--- src/rtl/adc_fill_reader.sv ---
// Consumer of ADC acquisition FIFO fill records: checks sequence/checksum, forwards data bursts.
// Define ADC_FILL_READER_CHECKSUM_EN to build the XOR checksum accumulator and compare.
module adc_fill_reader #(
  parameter int unsigned BURST_CNT_W    = 23,
  parameter int unsigned TIMEOUT_CYCLES = 65535
) (
  input  logic         clk,
  input  logic         reset,
  input  logic         rd_enable,
  input  logic [127:0] in_data,
  input  logic         in_valid,
  output logic         in_ready,
  output logic [127:0] out_data,
  output logic         out_valid,
  input  logic         out_ready,
  output logic [127:0] fill_hdr,
  output logic [127:0] wfm_hdr,
  output logic [23:0]  fill_cnt,
  output logic         fill_done,
  output logic         checksum_err,
  output logic         seq_err,
  output logic         timeout_err,
  output logic         sm_idle
);

  localparam int unsigned TmoW = $clog2(TIMEOUT_CYCLES + 1);

  typedef enum logic [2:0] {
    StIdle,
    StFillHdr,
    StWfmHdr,
    StData,
    StChecksum,
    StDone
  } state_e;

  state_e                 state_q;
  logic [BURST_CNT_W-1:0] burst_q;
  logic [TmoW-1:0]        tmo_q;
  logic                   accept;
  logic                   tmo_active;
  logic                   tmo_hit;

  // Depends only on state and the output register, never on in_valid.
  always_comb begin
    in_ready = 1'b0;
    unique case (state_q)
      StFillHdr, StWfmHdr, StChecksum: in_ready = 1'b1;
      StData:                          in_ready = !out_valid || out_ready;
      default:                         in_ready = 1'b0;
    endcase
  end

  assign accept     = in_valid && in_ready;
  assign tmo_active = (state_q == StWfmHdr) || (state_q == StData) || (state_q == StChecksum);
  // Fires on the edge where the idle count would reach TIMEOUT_CYCLES.
  assign tmo_hit    = tmo_active && !in_valid && (tmo_q == TmoW'(TIMEOUT_CYCLES - 1));

  always_ff @(posedge clk or posedge reset) begin
    if (reset) begin
      state_q     <= StIdle;
      burst_q     <= '0;
      tmo_q       <= '0;
      out_data    <= '0;
      out_valid   <= 1'b0;
      fill_hdr    <= '0;
      wfm_hdr     <= '0;
      fill_cnt    <= '0;
      fill_done   <= 1'b0;
      seq_err     <= 1'b0;
      timeout_err <= 1'b0;
      sm_idle     <= 1'b1;
    end else begin
      fill_done   <= 1'b0;
      seq_err     <= 1'b0;
      timeout_err <= 1'b0;

      if ((state_q == StData) && accept) begin
        out_data  <= in_data;
        out_valid <= 1'b1;
      end else if (out_ready) begin
        out_valid <= 1'b0;
      end

      // Backpressure stalls keep in_valid high, so they never advance the count.
      if (!tmo_active || accept) begin
        tmo_q <= '0;
      end else if (!in_valid) begin
        tmo_q <= tmo_q + 1'b1;
      end

      if (tmo_hit) begin
        timeout_err <= 1'b1;
        state_q     <= StIdle;
        sm_idle     <= 1'b1;
      end else begin
        unique case (state_q)
          StIdle: begin
            if (rd_enable) begin
              state_q <= StFillHdr;
              sm_idle <= 1'b0;
            end
          end
          StFillHdr: begin
            if (accept) begin
              fill_hdr <= in_data;
              seq_err  <= (in_data[23:0] != fill_cnt);
              state_q  <= StWfmHdr;
            end
          end
          StWfmHdr: begin
            if (accept) begin
              wfm_hdr <= in_data;
              burst_q <= in_data[BURST_CNT_W-1:0];
              state_q <= (in_data[BURST_CNT_W-1:0] == '0) ? StChecksum : StData;
            end
          end
          StData: begin
            if (accept) begin
              burst_q <= burst_q - 1'b1;
              if (burst_q == BURST_CNT_W'(1)) begin
                state_q <= StChecksum;
              end
            end
          end
          StChecksum: begin
            if (accept) begin
              fill_done <= 1'b1;
              state_q   <= StDone;
            end
          end
          StDone: begin
            // Resync to the received header so one bad number costs one seq_err only.
            fill_cnt <= fill_hdr[23:0] + 24'd1;
            state_q  <= StIdle;
            sm_idle  <= 1'b1;
          end
          default: begin
            state_q <= StIdle;
            sm_idle <= 1'b1;
          end
        endcase
      end
    end
  end

`ifdef ADC_FILL_READER_CHECKSUM_EN
  logic [127:0] acc_q;

  always_ff @(posedge clk or posedge reset) begin
    if (reset) begin
      acc_q        <= '0;
      checksum_err <= 1'b0;
    end else begin
      checksum_err <= 1'b0;
      if ((state_q == StData) && accept) begin
        acc_q <= acc_q ^ in_data;
      end else if ((state_q == StDone) || tmo_hit) begin
        acc_q <= '0;
      end
      if ((state_q == StChecksum) && accept) begin
        checksum_err <= (in_data != acc_q);
      end
    end
  end
`else
  assign checksum_err = 1'b0;
`endif

endmodule
--- config.mk ---
export PLATFORM = asap7
export DESIGN_NAME = adc_fill_reader
export DESIGN_NICKNAME = d
export VERILOG_FILES = /design/src/rtl/adc_fill_reader.sv
export SDC_FILE = /design/constraint.sdc
export NUM_CORES = 1
export LEC_CHECK = 0
export BUFFER_PORTS_ARGS = -buffer_cell BUFx4_ASAP7_75t_R
export CAP_MARGIN = 30
export CORE_ASPECT_RATIO = 0.6
export CORE_MARGIN = 0.75
export CORE_UTILIZATION = 38
export CORNER = TC
export CTS_CLUSTER_SIZE = 24
export DETAILED_ROUTE_END_ITERATION = 7
export PLACE_DENSITY = 0.59
export SLEW_MARGIN = 40
export SYNTH_ARGS = -nofsm -noshare
export SYNTH_HDL_FRONTEND = slang
export SYNTH_SLANG_ARGS = --single-unit
--- constraint.sdc ---
# times in ps, capacitances in fF
create_clock -name clk -period 2500 [get_ports clk]
set_input_delay 125 -clock clk [delete_from_list [all_inputs] [get_ports clk]]
set_output_delay 125 -clock clk [all_outputs]
set_load 1 [all_outputs]
# == Yosys cells after proc, flatten, opt, wreduce, memory -nomap -nowiden ==
# Index checks and enable logic that the tools add are counted.
# op_classes
n_addsub,3
eq_ne,18
mux,27
n_bitwise,1
reduce_logical,23
# ops
op,count
2-to-1 mux 23 bit,2
case mux 23 bit (2 select lines),1
2-to-1 mux 16 bit,2
adder 24 x 1 -> 24 bit (second input constant),1
2-to-1 mux 3 bit,8
inequality test 24 bit,1
== test 23 x 1 -> 1 bit (second input constant),1
zero test 23 bit,1
subtractor 23 x 1 -> 23 bit (second input constant),1
adder 16 x 1 -> 16 bit (second input constant),1
== test 16 bit (second input constant),1
inequality test 3 bit (second input constant),5
case mux 3 bit (5 select lines),1
2-to-1 mux 1 bit,11
== test 3 x 2 -> 1 bit (second input constant),2
== test 3 bit (second input constant),2
AND reduction 3 bit,2
AND reduction 6 bit,1
logical AND 1 bit,4
logical OR 1 bit,4
inequality test 2 x 1 -> 1 bit (second input constant),2
inequality test 2 bit (second input constant),2
case mux 1 bit (2 select lines),2
AND reduction 2 bit,2
9 further kinds,12
# totals
ff_bits,455
elab_cells,84

# == Longest topological paths before layout ==
# Gate-level depths: netlist (run 1).
# logic_depth
ltp_word,7
mapped_depth,8
ltp_nobuf,6

# == Worst setup path after synthesis (run 1) ==
# No wires, ideal clock.
# synth_path
path_kind,input-to-reg
startpoint,input in_valid
endpoint,register burst_q[21]
setup_time_ps,28.0
arrival_ps,345.7
t_required_ps,2472.0
path_slack_ps,2126.3
cell_stages,7
n_path_buf,4
path_cell_list,BUFx2 > AND5x1 > BUFx2 > BUFx2 > BUFx2 > OAI21x1 > AOI22x1
# synth_between
elab_chain_cells,5
word_cells_on_any_way,8
# synth_lines
item,line,text
start: declaration,11,"input logic in_valid,"
zero test 1 bit,-,
logical AND 1 bit (2 in series),57,assign tmo_hit = tmo_active && !in_valid && (tmo_q == TmoW'(TIMEOUT_CYCLES - 1));
inverter 1 bit (no source line),-,
AND reduction 4 bit (no source line) (*),-,
end signal: assignment,114,burst_q <= in_data[BURST_CNT_W-1:0];
end signal: assignment,120,burst_q <= burst_q - 1'b1;
end: declaration,38,logic [BURST_CNT_W-1:0] burst_q;
# Every way passes the cells marked *; elsewhere a longest branch is shown, timed or not.
# A chain may end at the register's enable or synchronous reset.

# == Worst setup path after layout (run 1) ==
# layout_path
startpoint,register state_q[0]
endpoint,register wfm_hdr[30]
# layout_between
elab_chain_cells,7
word_cells_on_any_way,13
# layout_lines
item,line,text
start: declaration,37,state_e state_q;
start signal: assignment,61,state_q <= StIdle;
start signal: assignment,94,state_q <= StIdle;
start signal: assignment,100,state_q <= StFillHdr;
"parallel branches: the longest is 6 deep, another holds == test 3 x 2 -> 1 bit",-,
AND reduction 3 bit (no source line) (*),-,
end signal: assignment,113,wfm_hdr <= in_data;
end: declaration,17,"output logic [127:0] wfm_hdr,"
# Every way passes the cells marked *.

==> results.txt, run 1 <==
Maximum vdd drop = 1141 µV
Critical path required time = 2575 ps
CP startpoint = state_q[0]
Setup TNS = 0 ps
Worst-skew pair later-pin latency = 102 ps
# resized after CTS = 0
Hold Vio Cnt, Final = 0
Total GRT Usage = 0.1153
H-tree Lvls = 1
Outcome = complete, no violations
Largest net degree at the start of global routing = 133
Fmax = 1.749 GHz
Sequential area share after synthesis = 0.5569
Initial DRC Count = 524
Slowest CP cell = DFFASRHQNx1
Arr. time, crit path = 647 ps
Row Count = 81
Root buf cell = BUFx8
Ant diodes = 0
Post-Synthesis Cell Area = 309.7 µm²
Drt drc = 0
Multi-input logic area = 107.0 µm²
Yosys Warn Count = 1
Critical-path maximum fanout = 30
Seq. cell area = 172.5 µm²
First-pass GRT wire length = 13170 µm
Via count = 24450
Clock Skews = 11.61 ps
Cell mode on critical path = BUFx16f
Fin. max-slew vios = 0
Critical path type = flip-flop to flip-flop
Area grow syn2layout = 30.67%
Inserted Clock Buffers = 24
Detailed-router iteration count before antenna repair = 4
Post-CTS Setup Repair Bufs = 0
CORE AREA = 805.4 µm²
CP Capture Type = flip-flop
Clock transition at the registers of the reported paths = 23 ps
Wire per inst = 2.722 µm
Initial Utilization = 0.3845
TritonCTS clock tree = done
Largest stage delay, worst path = 123 ps
Vias in the first global route = 21490
Port Buffer Count = 546
Max Cap Viol = 0
Ratio of cells with drive above 1 in the final layout = 0.3622
WL final = 8968 µm
Worst hold path type = primary input to asynchronous set/reset pin
Syn avg cell area = 0.1450 µm²
Final min period = 571.7 ps
IO Count = 548
Netlist cell types = 32
Clk buf depth = 3
CTS sink count = 455
Pwr per Cell Area = 3068 nW/µm²
Die area = 905.7 µm²
Fillcell total = 4175
Detailed Place HPWL = 6211 µm
Unrepaired setup endpoints after global routing = no
Die X = 38.36 µm
R2R setup slack = 1928 ps
Via density = 7.420
Die Span Y = 23.61 µm
CP cell instances = NAND2x1 > AND5x1 > BUFx4 > BUFx16f > BUFx3 > BUFx16f > BUFx12f > AO21x1 > OA21x2
Static leakage = 297.6 nW
Type of origin of the critical path = flip-flop
Final setup viols = 0
Worst r2r src = state_q[0]
ANT nets after route = 0
Cts hold-fix bufs = 0
Final cycle utilization of the critical path = 0.2287
FF+latch count, synth = 455
Relative max-transition margin = 0.4249
Worst Max-Slew Pin Slew = 184.0 ps
Nets = 3211
GP Congestion = 0.5674
Synth Instances = 2136
Core Util, Final = 0.5025
GR Overflow Total = 0
[layer usage]
metal  GRT usage  wire length (µm)  up-vias
M4       0.03821              1048      478
M5       0.03068               478        2
M1             -                 -     8327
M6             0                 0        0
M7             0                 0        -
M2        0.2781              3335    13720
M3        0.2221              4106     1922
[through the flow]
stage	std cells	power [mW]	setup WS (ps)	hold WS [ps]	cell area, µm²
final	3295	1.241	1928	29.66	404.7
after global routing	3295	1.284	1911	24.95	404.7
after CTS	3270	1.231	1925	35.76	396.6
after detailed placement	3230	1.083	1931	57.34	387.3
after global placement	3211	1.066	1793	57.12	382.8
after floorplan	2590	0.8442	650.9	54.37	329.6
[synth_stat cells]
library cell | instances | share of area
AND2x2 | 28 | 0.0079
AND3x1 | 38 | 0.011
AND4x1 | 7 | 0.0023
AND5x1 | 4 | 0.0015
AO21x1 | 433 | 0.12
AO221x1 | 2 | 0.00094
AO22x1 | 3 | 0.0013
AO31x2 | 1 | 0.00075
AO32x1 | 7 | 0.0026
AOI211x1 | 2 | 0.0011
AOI21x1 | 7 | 0.0026
AOI22x1 | 7 | 0.0033
BUFx2 | 146 | 0.034
BUFx6f | 1 | 0.00047
DFFASRHQNx1 | 455 | 0.56
INVx1 | 442 | 0.062
NAND2x1 | 28 | 0.0079
NOR2x1 | 6 | 0.0017
OA211x2 | 3 | 0.0011
OA21x2 | 397 | 0.13
OA22x2 | 2 | 0.00094
OAI21x1 | 20 | 0.0075
OAI22x1 | 4 | 0.0019
OR2x2 | 6 | 0.0017
OR3x1 | 23 | 0.0065
OR4x1 | 17 | 0.0056
OR5x1 | 8 | 0.0030
TIEHIx1 | 1 | 0.00014
TIELOx1 | 1 | 0.00014
XNOR2x1 | 5 | 0.0028
XNOR2x2 | 29 | 0.015
XOR2x2 | 3 | 0.0016
[placed cells by master, fill, tap and decap left out, types with 23 or more instances in the layout]
cell type and count:
AO21x1 433, XNOR2x2 29, BUFx4 548, AND3x1 38
AND2x2 28, NAND2x1 28, TIEHIx1 455, INVx1 440
BUFx16f 39, DFFASRHQNx1 455, OA21x2 397, OR3x1 23
[layout make-up]
cell class,instances,share of cell area
tap,203,0.01463
clock inverter,7,0.001477
tie,456,0.04928
clock buffer,33,0.02140
inverter,442,0.04799
timing repair buffer,609,0.1746
sequential,455,0.4262
multi-input combinational,1090,0.2644
[worst max-delay path, delay by kind of cell (launching register included)]
family	cells	cell delay, ps
buffers and inverters	5	203
and+or+nand+nor	2	135
DFF	1	123
AOI/OAI and AO/OA	2	45
[cells by family after synthesis]
group	synth area share
compound gates	0.2773
flops	0.5569
other cells	0.0002825
xor+xnor	0.01940
simple gates	0.04887
buf+inv	0.09726
[registers in the layout, summed over array words and instances, names as in the netlist]
name	flops
tmo_q	16
out_valid	1
timeout_err	1
fill_hdr	128
state_q	3
fill_cnt	24
out_data	128
burst_q	23
sm_idle	1
seq_err	1
fill_done	1
wfm_hdr	128
[final timing paths]
check                      cells after the start           end
min                                            2   wfm_hdr[77]
max in group asynchronous                      9  fill_cnt[10]
max reg2reg                                    9   wfm_hdr[30]
min reg2reg                                    1   burst_q[19]
min in group clk                               2     out_valid
max                                            9   wfm_hdr[30]
[where the power goes]
part           switching (mW)  internal, mW
combinational           0.282         0.391
clock                  0.0759        0.0737
sequential             0.0445         0.373
Power figures use the tool's default switching activity.
==> run 2, diff against run 1 <==
--- a/config.mk
+++ b/config.mk
@@ -5,6 +5,7 @@
 export SDC_FILE = /design/constraint.sdc
 export NUM_CORES = 1
 export LEC_CHECK = 0
+export ABC_AREA = 1
 export BUFFER_PORTS_ARGS = -buffer_cell BUFx4_ASAP7_75t_R
 export CAP_MARGIN = 30
 export CORE_ASPECT_RATIO = 0.6
==> constraint.sdc (replaced) <==
# times in ps, capacitances in fF
create_clock -name clk -period 528 [get_ports clk]
set_input_delay 26.4 -clock clk [delete_from_list [all_inputs] [get_ports clk]]
set_output_delay 26.4 -clock clk [all_outputs]
set_load 1 [all_outputs]
==> run 2 against run 1 <==
Net effect:
- area after synthesis increased by 3.4%
- via count grew 6.5%
- worst hold slack worse by 27 ps
- critical path depth decreased by 1
- die area is 3.3% higher
- core utilization rose by 1.7 points
- critical path type unchanged
==> results.txt, run 2 <==
Outcome = complete, no violations (unchanged)
Via density = 6.765 (was 7.420)
Row Count = 83 (was 81)
Dominant cell type by area after synthesis = DFFASRHQNx1 (unchanged)
Ant diodes = 0 (unchanged)
Detailed-router iteration count before antenna repair = 4 (unchanged)
Largest net degree at the start of global routing = 99 (was 133)
Fin. max-slew vios = 0 (unchanged)
Core Util, Final = 0.5197 (was 0.5025)
Fmax = 2.147 GHz (was 1.749 GHz)
# resized after CTS = 0 (unchanged)
Ys async rst share = 1.000 (unchanged)
Detailed Place HPWL = 6128 µm (was 6211 µm)
Initial DRC Count = 603 (was 524)
Unrepaired setup endpoints after global routing = no (unchanged)
Most common cell after layout, fill and taps aside = BUFx4 (unchanged)
Type of origin of the critical path = flip-flop (unchanged)
GP Congestion = 0.5737 (was 0.5674)
CORE AREA = 839.8 µm² (was 805.4 µm²)
Arr. time, crit path = 541 ps (was 647 ps)
Drt drc = 0 (unchanged)
Relative max-transition margin = 0.4223 (was 0.4249)
Top cells by area, synth = DFFASRHQNx1 54%, AO21x1 8.4%, NOR2x1 7.4%, INVx1 6.7%, AND3x1 6.0% (was DFFASRHQNx1 56%, OA21x2 13%, AO21x1 12%, INVx1 6.2%, BUFx2 3.4%)
Die area = 935.3 µm² (was 905.7 µm²)
Biggest regs = fill_hdr: 128 flops, out_data: 128 flops, wfm_hdr: 128 flops (unchanged)
Placed instance area = 395.4 µm² (was 387.3 µm²)
Ratio of cells with drive above 1 in the final layout = 0.3349 (was 0.3622)
Top-count cell post-synth = INVx1 (was DFFASRHQNx1)
Sequential area share after synthesis = 0.5384 (was 0.5569)
Critical-path maximum fanout = 49 (was 30)
Post-route cell area = 436.4 µm² (was 404.7 µm²)
IO Count = 548 (unchanged)
TritonCTS clock tree = done (unchanged)
Worst-skew pair later-pin latency = 98 ps (was 102 ps)
Clock transition at the registers of the reported paths = 20 ps (was 23 ps)
Root buf cell = BUFx8 (unchanged)
Vias in the first global route = 23810 (was 21490)
Setup TNS = 0 ps (unchanged)
Clk buf depth = 3 (unchanged)
FF+latch count, synth = 455 (unchanged)
Post-synth top cells = 491 x INVx1, 455 x DFFASRHQNx1, 309 x AO21x1, 272 x NOR2x1, 219 x AND3x1 (was 455 x DFFASRHQNx1, 442 x INVx1, 433 x AO21x1, 397 x OA21x2, 146 x BUFx2)
Critical path type = flip-flop to flip-flop (unchanged)
Port Buffer Count = 546 (unchanged)
Cell mode on critical path = NAND2x2 (was BUFx16f)
CP Capture Type = flip-flop (unchanged)
Pwr Total = 5.398 mW (was 1.241 mW)
Die Span Y = 23.99 µm (was 23.61 µm)
Max Cap Viol = 0 (unchanged)
Worst hold path type = primary input to flip-flop (was primary input to asynchronous set/reset pin)
Total GRT Usage = 0.1127 (was 0.1153)
Ys flop type = DFFASRHQNx1 (unchanged)
Slowest CP cell = DFFASRHQNx1 (unchanged)
WL final = 9001 µm (was 8968 µm)
Wire per inst = 2.339 µm (was 2.722 µm)
ANT nets after route = 0 (unchanged)
Via count = 26030 (was 24450)
Post-Synthesis Cell Area = 320.4 µm² (was 309.7 µm²)
Pwr per Cell Area = 12370 nW/µm² (was 3068 nW/µm²)
Die X = 38.99 µm (was 38.36 µm)
CP cell instances = NAND2x2 > NOR2x1 > AOI21x1 > NOR2x2 > NAND2x2 > BUFx10 > BUFx24 > AO21x2 (was NAND2x1 > AND5x1 > BUFx4 > BUFx16f > BUFx3 > BUFx16f > BUFx12f > AO21x1 > OA21x2)
Hold_ws = 3.065 ps (was 29.66 ps)
Initial Utilization = 0.3815 (was 0.3845)
Netlist cell types = 36 (was 32)
Maximum vdd drop = 6808 µV (was 1141 µV)
Most frequent cells in the layout = 546 x BUFx4, 490 x INVx1, 455 x DFFASRHQNx1, 455 x TIEHIx1, 404 x BUFx2 (was 548 x BUFx4, 455 x DFFASRHQNx1, 455 x TIEHIx1, 440 x INVx1, 433 x AO21x1)
Worst Max-Slew Pin Slew = 184.9 ps (was 184.0 ps)
Final setup viols = 0 (unchanged)
CTS sink count = 455 (unchanged)
Yosys Warn Count = 1 (unchanged)
H-tree Lvls = 1 (unchanged)
Static leakage = 311.3 nW (was 297.6 nW)
Largest stage delay, worst path = 115 ps (was 123 ps)
Clock Skews = 10.04 ps (was 11.61 ps)
Synth Instances = 2288 (was 2136)
GR Overflow Total = 0 (unchanged)
Hold Vio Cnt, Final = 0 (unchanged)
Nets = 3755 (was 3211)
First-pass GRT wire length = 13550 µm (was 13170 µm)
Yosys top cell area share = 0.5384 (was 0.5569)
Area grow syn2layout = 36.22% (was 30.67%)
Final cycle utilization of the critical path = 0.8820 (was 0.2287)
Syn avg cell area = 0.1400 µm² (was 0.1450 µm²)
Critical path required time = 603 ps (was 2575 ps)
Final min period = 465.7 ps (was 571.7 ps)
Inserted Clock Buffers = 25 (was 24)
run 2: cell count changes after synthesis, moves of 49 or more:
cell     delta
BUFx2      -52
AO21x2    +110
NAND2x1    +66
NOR2x1    +266
AO21x1    -124
INVx1      +49
AND3x1    +181
OA21x2    -379
run 2: layout make-up:
cell class	count	area (µm²)
well taps	208	6.065
clock buffers	39	9.098
inverters	495	21.88
flip-flops and latches	455	172.5
clock inverters	6	0.6561
tie cells	456	19.95
multi-input cells	1210	115.5
repair buffers	979	90.78
fillers	4432	403.4
run 2: worst max-delay path: cells and delay by family, from the launching register on:
kind / cells / cell delay [ps]
and+or+nand+nor: 4 / 131
DFF: 1 / 115
AOI/OAI and AO/OA: 2 / 77
buffers and inverters: 2 / 74
run 2: kinds of logic after synthesis:
kind of cell           synth area share
buffers and inverters            0.1008
AO/OA/AOI/OAI                    0.1560
flip-flops                       0.5384
other                         0.0002730
AND/OR/NAND/NOR                  0.1876
XOR/XNOR                        0.01702
run 2: stage by stage:
step,cells,worst slack (ps)
2_1_floorplan,2742,64.42
3_5_place_dp,3402,93.56
3_3_place_gp,3402,105.2
5_1_grt,3848,46.82
6_report,3848,62.30
4_1_cts,3840,92.43
run 2: path summary, 6_finish.rpt:
kind                              start       endpoint  slack, ps  cells past startpoint
max                          state_q[0]    out_data[0]         62                      8
max reg2reg                  state_q[0]    out_data[0]         62                      8
min reg2reg                 burst_q[22]    burst_q[22]         59                      1
min in group asynchronous         reset   out_data[15]         17                      6
max in group asynchronous         reset    wfm_hdr[45]        294                      9
min                        in_data[127]  fill_hdr[127]          3                      5
run 2: power by group:
part | leakage [nW] | internal, mW | switching [mW] | total [mW]
Clock | 14.7 | 0.361 | 0.364 | 0.725
Sequential | 76.3 | 1.66 | 0.269 | 1.93
Combinational | 220 | 1.53 | 1.22 | 2.74
Total | 311 | 3.55 | 1.85 | 5.40
run 2: routing by layer:
metal  wire length, µm  share of wire  track usage  vias to the layer above
M7                   0              0            0                        -
M6                   0              0            0                        0
M5                 321          0.036      0.01993                        2
M4                1039           0.12      0.03271                      427
M3                4208           0.47       0.2234                     1891
M2                3432           0.38       0.2774                    14420
M1                   -              -            -                     9293
run 2: what timing repair did:
action	in CTS	in global routing
endpoints found under the hold margin	511	3
setup buffers	0	0
hold buffers	393	2
==> run 3, diff against run 2 <==
--- a/config.mk
+++ b/config.mk
@@ -10,11 +10,11 @@
 export CAP_MARGIN = 30
 export CORE_ASPECT_RATIO = 0.6
 export CORE_MARGIN = 0.75
-export CORE_UTILIZATION = 38
+export CORE_UTILIZATION = 45
 export CORNER = TC
 export CTS_CLUSTER_SIZE = 24
 export DETAILED_ROUTE_END_ITERATION = 7
-export PLACE_DENSITY = 0.59
+export PLACE_DENSITY = 0.67
 export SLEW_MARGIN = 40
 export SYNTH_ARGS = -nofsm -noshare
 export SYNTH_HDL_FRONTEND = slang
==> run 3 against run 2 <==
Net effect:
- non-clock buffer count down 26
- sequential share of layout area up 0.27 points
- clock skew up 0.74 ps
- clock power down 2%
- core utilization up 9.4 points
- largest power group unchanged
==> results.txt, run 3 (same netlist as run 2, synthesis figures left out) <==
WL final = 8626 µm (was 9001 µm)
Cell mode on critical path = NAND2x2 (unchanged)
Maximum vdd drop = 3954 µV (was 6808 µV)
Pwr per Cell Area = 12380 nW/µm² (was 12370 nW/µm²)
Drt drc = 0 (unchanged)
Clock transition at the registers of the reported paths = 18 ps (was 20 ps)
Hold Vio Cnt, Final = 0 (unchanged)
Clock Skews = 10.79 ps (was 10.04 ps)
Sw frac = 0.3400 (was 0.3427)
Combinational power share = 0.509 (was 0.508)
H-tree Lvls = 1 (unchanged)
TritonCTS clock tree = done (unchanged)
Worst hold path type = primary input to flip-flop (unchanged)
Relative max-transition margin = 0.3700 (was 0.4223)
Vias in the first global route = 23420 (was 23810)
Most common cell after layout, fill and taps aside = BUFx4 (unchanged)
Setup TNS = 0 ps (unchanged)
WL M4 = 1110 µm (was 1039 µm)
Critical path type = flip-flop to flip-flop (unchanged)
Inserted Clock Buffers = 24 (was 25)
Critical-path maximum fanout = 52 (was 49)
Largest stage delay, worst path = 69 ps (was 115 ps)
Die X = 35.95 µm (was 38.99 µm)
Die Span Y = 22.17 µm (was 23.99 µm)
Most frequent cells in the layout = 547 x BUFx4, 490 x INVx1, 455 x DFFASRHQNx1, 455 x TIEHIx1, 380 x BUFx2 (was 546 x BUFx4, 490 x INVx1, 455 x DFFASRHQNx1, 455 x TIEHIx1, 404 x BUFx2)
Worst Max-Slew Pin Slew = 201.6 ps (was 184.9 ps)
Slowest CP cell = DFFASRHQNx1 (unchanged)
DRT M2 WL = 3091 µm (was 3432 µm)
Clk buf depth = 3 (unchanged)
Pwr Total = 5.367 mW (was 5.398 mW)
Type of origin of the critical path = flip-flop (unchanged)
CORE AREA = 705.8 µm² (was 839.8 µm²)
WP buf/inv = 3 (was 2)
Clock power frac = 0.133 (was 0.134)
Worst r2r src = state_q[0] (unchanged)
Core Util, Final = 0.6141 (was 0.5197)
Final min period = 474.0 ps (was 465.7 ps)
Reg2reg end = out_data[85] (was out_data[0])
GP Congestion = 0.5800 (was 0.5737)
Critical path required time = 602 ps (was 603 ps)
P_int = 3.542 mW (was 3.548 mW)
Ant diodes = 0 (unchanged)
ANT nets after route = 0 (unchanged)
Unrepaired setup endpoints after global routing = no (unchanged)
Detailed-router iteration count before antenna repair = 4 (unchanged)
CP cell instances = BUFx3 > NAND2x2 > NOR2x1 > AOI21x1 > NOR2x2 > NAND2x2 > BUFx10 > BUFx24 > AO21x2 (was NAND2x2 > NOR2x1 > AOI21x1 > NOR2x2 > NAND2x2 > BUFx10 > BUFx24 > AO21x2)
Biggest regs = fill_hdr: 128 flops, out_data: 128 flops, wfm_hdr: 128 flops (unchanged)
Via count = 25940 (was 26030)
Worst-skew pair later-pin latency = 99 ps (was 98 ps)
CTS sink count = 455 (unchanged)
Wire per inst = 2.269 µm (was 2.339 µm)
Final cycle utilization of the critical path = 0.8977 (was 0.8820)
GR Overflow Total = 0 (unchanged)
Root buf cell = BUFx8 (unchanged)
Final setup viols = 0 (unchanged)
Detailed Place HPWL = 5950 µm (was 6128 µm)
WHS Path Cells = 5 (unchanged)
Largest net degree at the start of global routing = 99 (unchanged)
CP Capture Type = flip-flop (unchanged)
Hold Startpoint = in_data[7] (was in_data[127])
Reg2Reg Depth = 9 (was 8)
Hold_ws = 2.817 ps (was 3.065 ps)
Seq pwr share = 0.358 (about the same)
Fmax = 2.110 GHz (was 2.147 GHz)
Max Cap Viol = 0 (unchanged)
Row Count = 76 (was 83)
Total GRT Usage = 0.1277 (was 0.1127)
Die area = 796.9 µm² (was 935.3 µm²)
Worst Hold Path EP = wfm_hdr[7] (was fill_hdr[127])
CP top delay family = simple AND/OR/NAND/NOR gates (unchanged)
Arr. time, crit path = 548 ps (was 541 ps)
Initial DRC Count = 470 (was 603)
Via density = 6.824 (was 6.765)
Static leakage = 308.1 nW (was 311.3 nW)
Net Sw Power = 1.825 mW (was 1.850 mW)
Port Buffer Count = 546 (unchanged)
M3 wire len = 4068 µm (was 4208 µm)
Initial Utilization = 0.4539 (was 0.3815)
Fin. max-slew vios = 0 (unchanged)
Area grow syn2layout = 35.31% (was 36.22%)
Ratio of cells with drive above 1 in the final layout = 0.3294 (was 0.3349)
IO Count = 548 (unchanged)
R2R setup slack = 54 ps (was 62 ps)
Nets = 3728 (was 3755)
Outcome = complete, no violations (unchanged)
First-pass GRT wire length = 13080 µm (was 13550 µm)
Stages on the worst setup path = 9 (was 8)
==> run 3: changes by cell type in the layout (fill, tap and decap cells not counted), sizes merged <==
cell and change:
INV -2, BUF -28
==> run 3: what timing repair did <==
action                                 4_1_cts  5_1_grt
hold buffers                               373        1
gates resized for setup                      0        0
setup buffers                                0        0
endpoints found under the hold margin      502        1
==> run 3: worst register-to-register path, stage by stage, from the launching register on <==
cell and delay (ps):
DFFASRHQNx1 69, BUFx3 39, NAND2x2 27, NOR2x1 27
AOI21x1 40, NOR2x2 47, NAND2x2 33, BUFx10 34
BUFx24 59, AO21x2 74
==> run 3: power groups by stage <==
stage / clock network, mW / registers, mW / logic, mW
finish: 0.712 / 1.92 / 2.73
detailed placement: 0 / 1.95 / 2.51
CTS: 0.718 / 1.93 / 2.71
global placement: 0 / 1.94 / 2.49
floorplan: 0 / 1.91 / 1.52
global route: 0.747 / 1.95 / 2.86
==> run 3: worst max path at each step <==
| stage | startpoint | to | slack (ps) |
|---|---|---|---|
| floorplan | reset | sm_idle | 64 |
| global placement | state_q[0] | tmo_q[10] | 111 |
| detailed placement | state_q[0] | tmo_q[10] | 100 |
| CTS | state_q[0] | tmo_q[10] | 99 |
| global route | state_q[0] | out_data[72] | 39 |
| finish | state_q[0] | out_data[85] | 54 |
==> run 3: through the flow <==
stage | cells | area, µm² | setup slack [ps]
after floorplan | 2742 | 340.3 | 64.42
after global placement | 3381 | 394.6 | 111.0
after detailed placement | 3383 | 395.5 | 100.3
after CTS | 3797 | 432.1 | 99.24
after global routing | 3801 | 433.5 | 39.24
final | 3801 | 433.5 | 54.03
==> run 3: layout make-up <==
type	instances	area (µm²)
clock buffer	37	9.156
multi-input combinational	1210	115.5
sequential	455	172.5
timing repair buffer	953	88.63
tap	191	5.570
inverter	495	21.88
tie	456	19.95
fill	3665	272.4
clock inverter	4	0.3062
==> run 3: routing by layer <==
metal  track usage  part of all wire
M2          0.3085              0.36
M3          0.2565              0.47
M4         0.04013              0.13
M5         0.02174             0.040
M6       0.0009994           0.00081
M7               0                 0
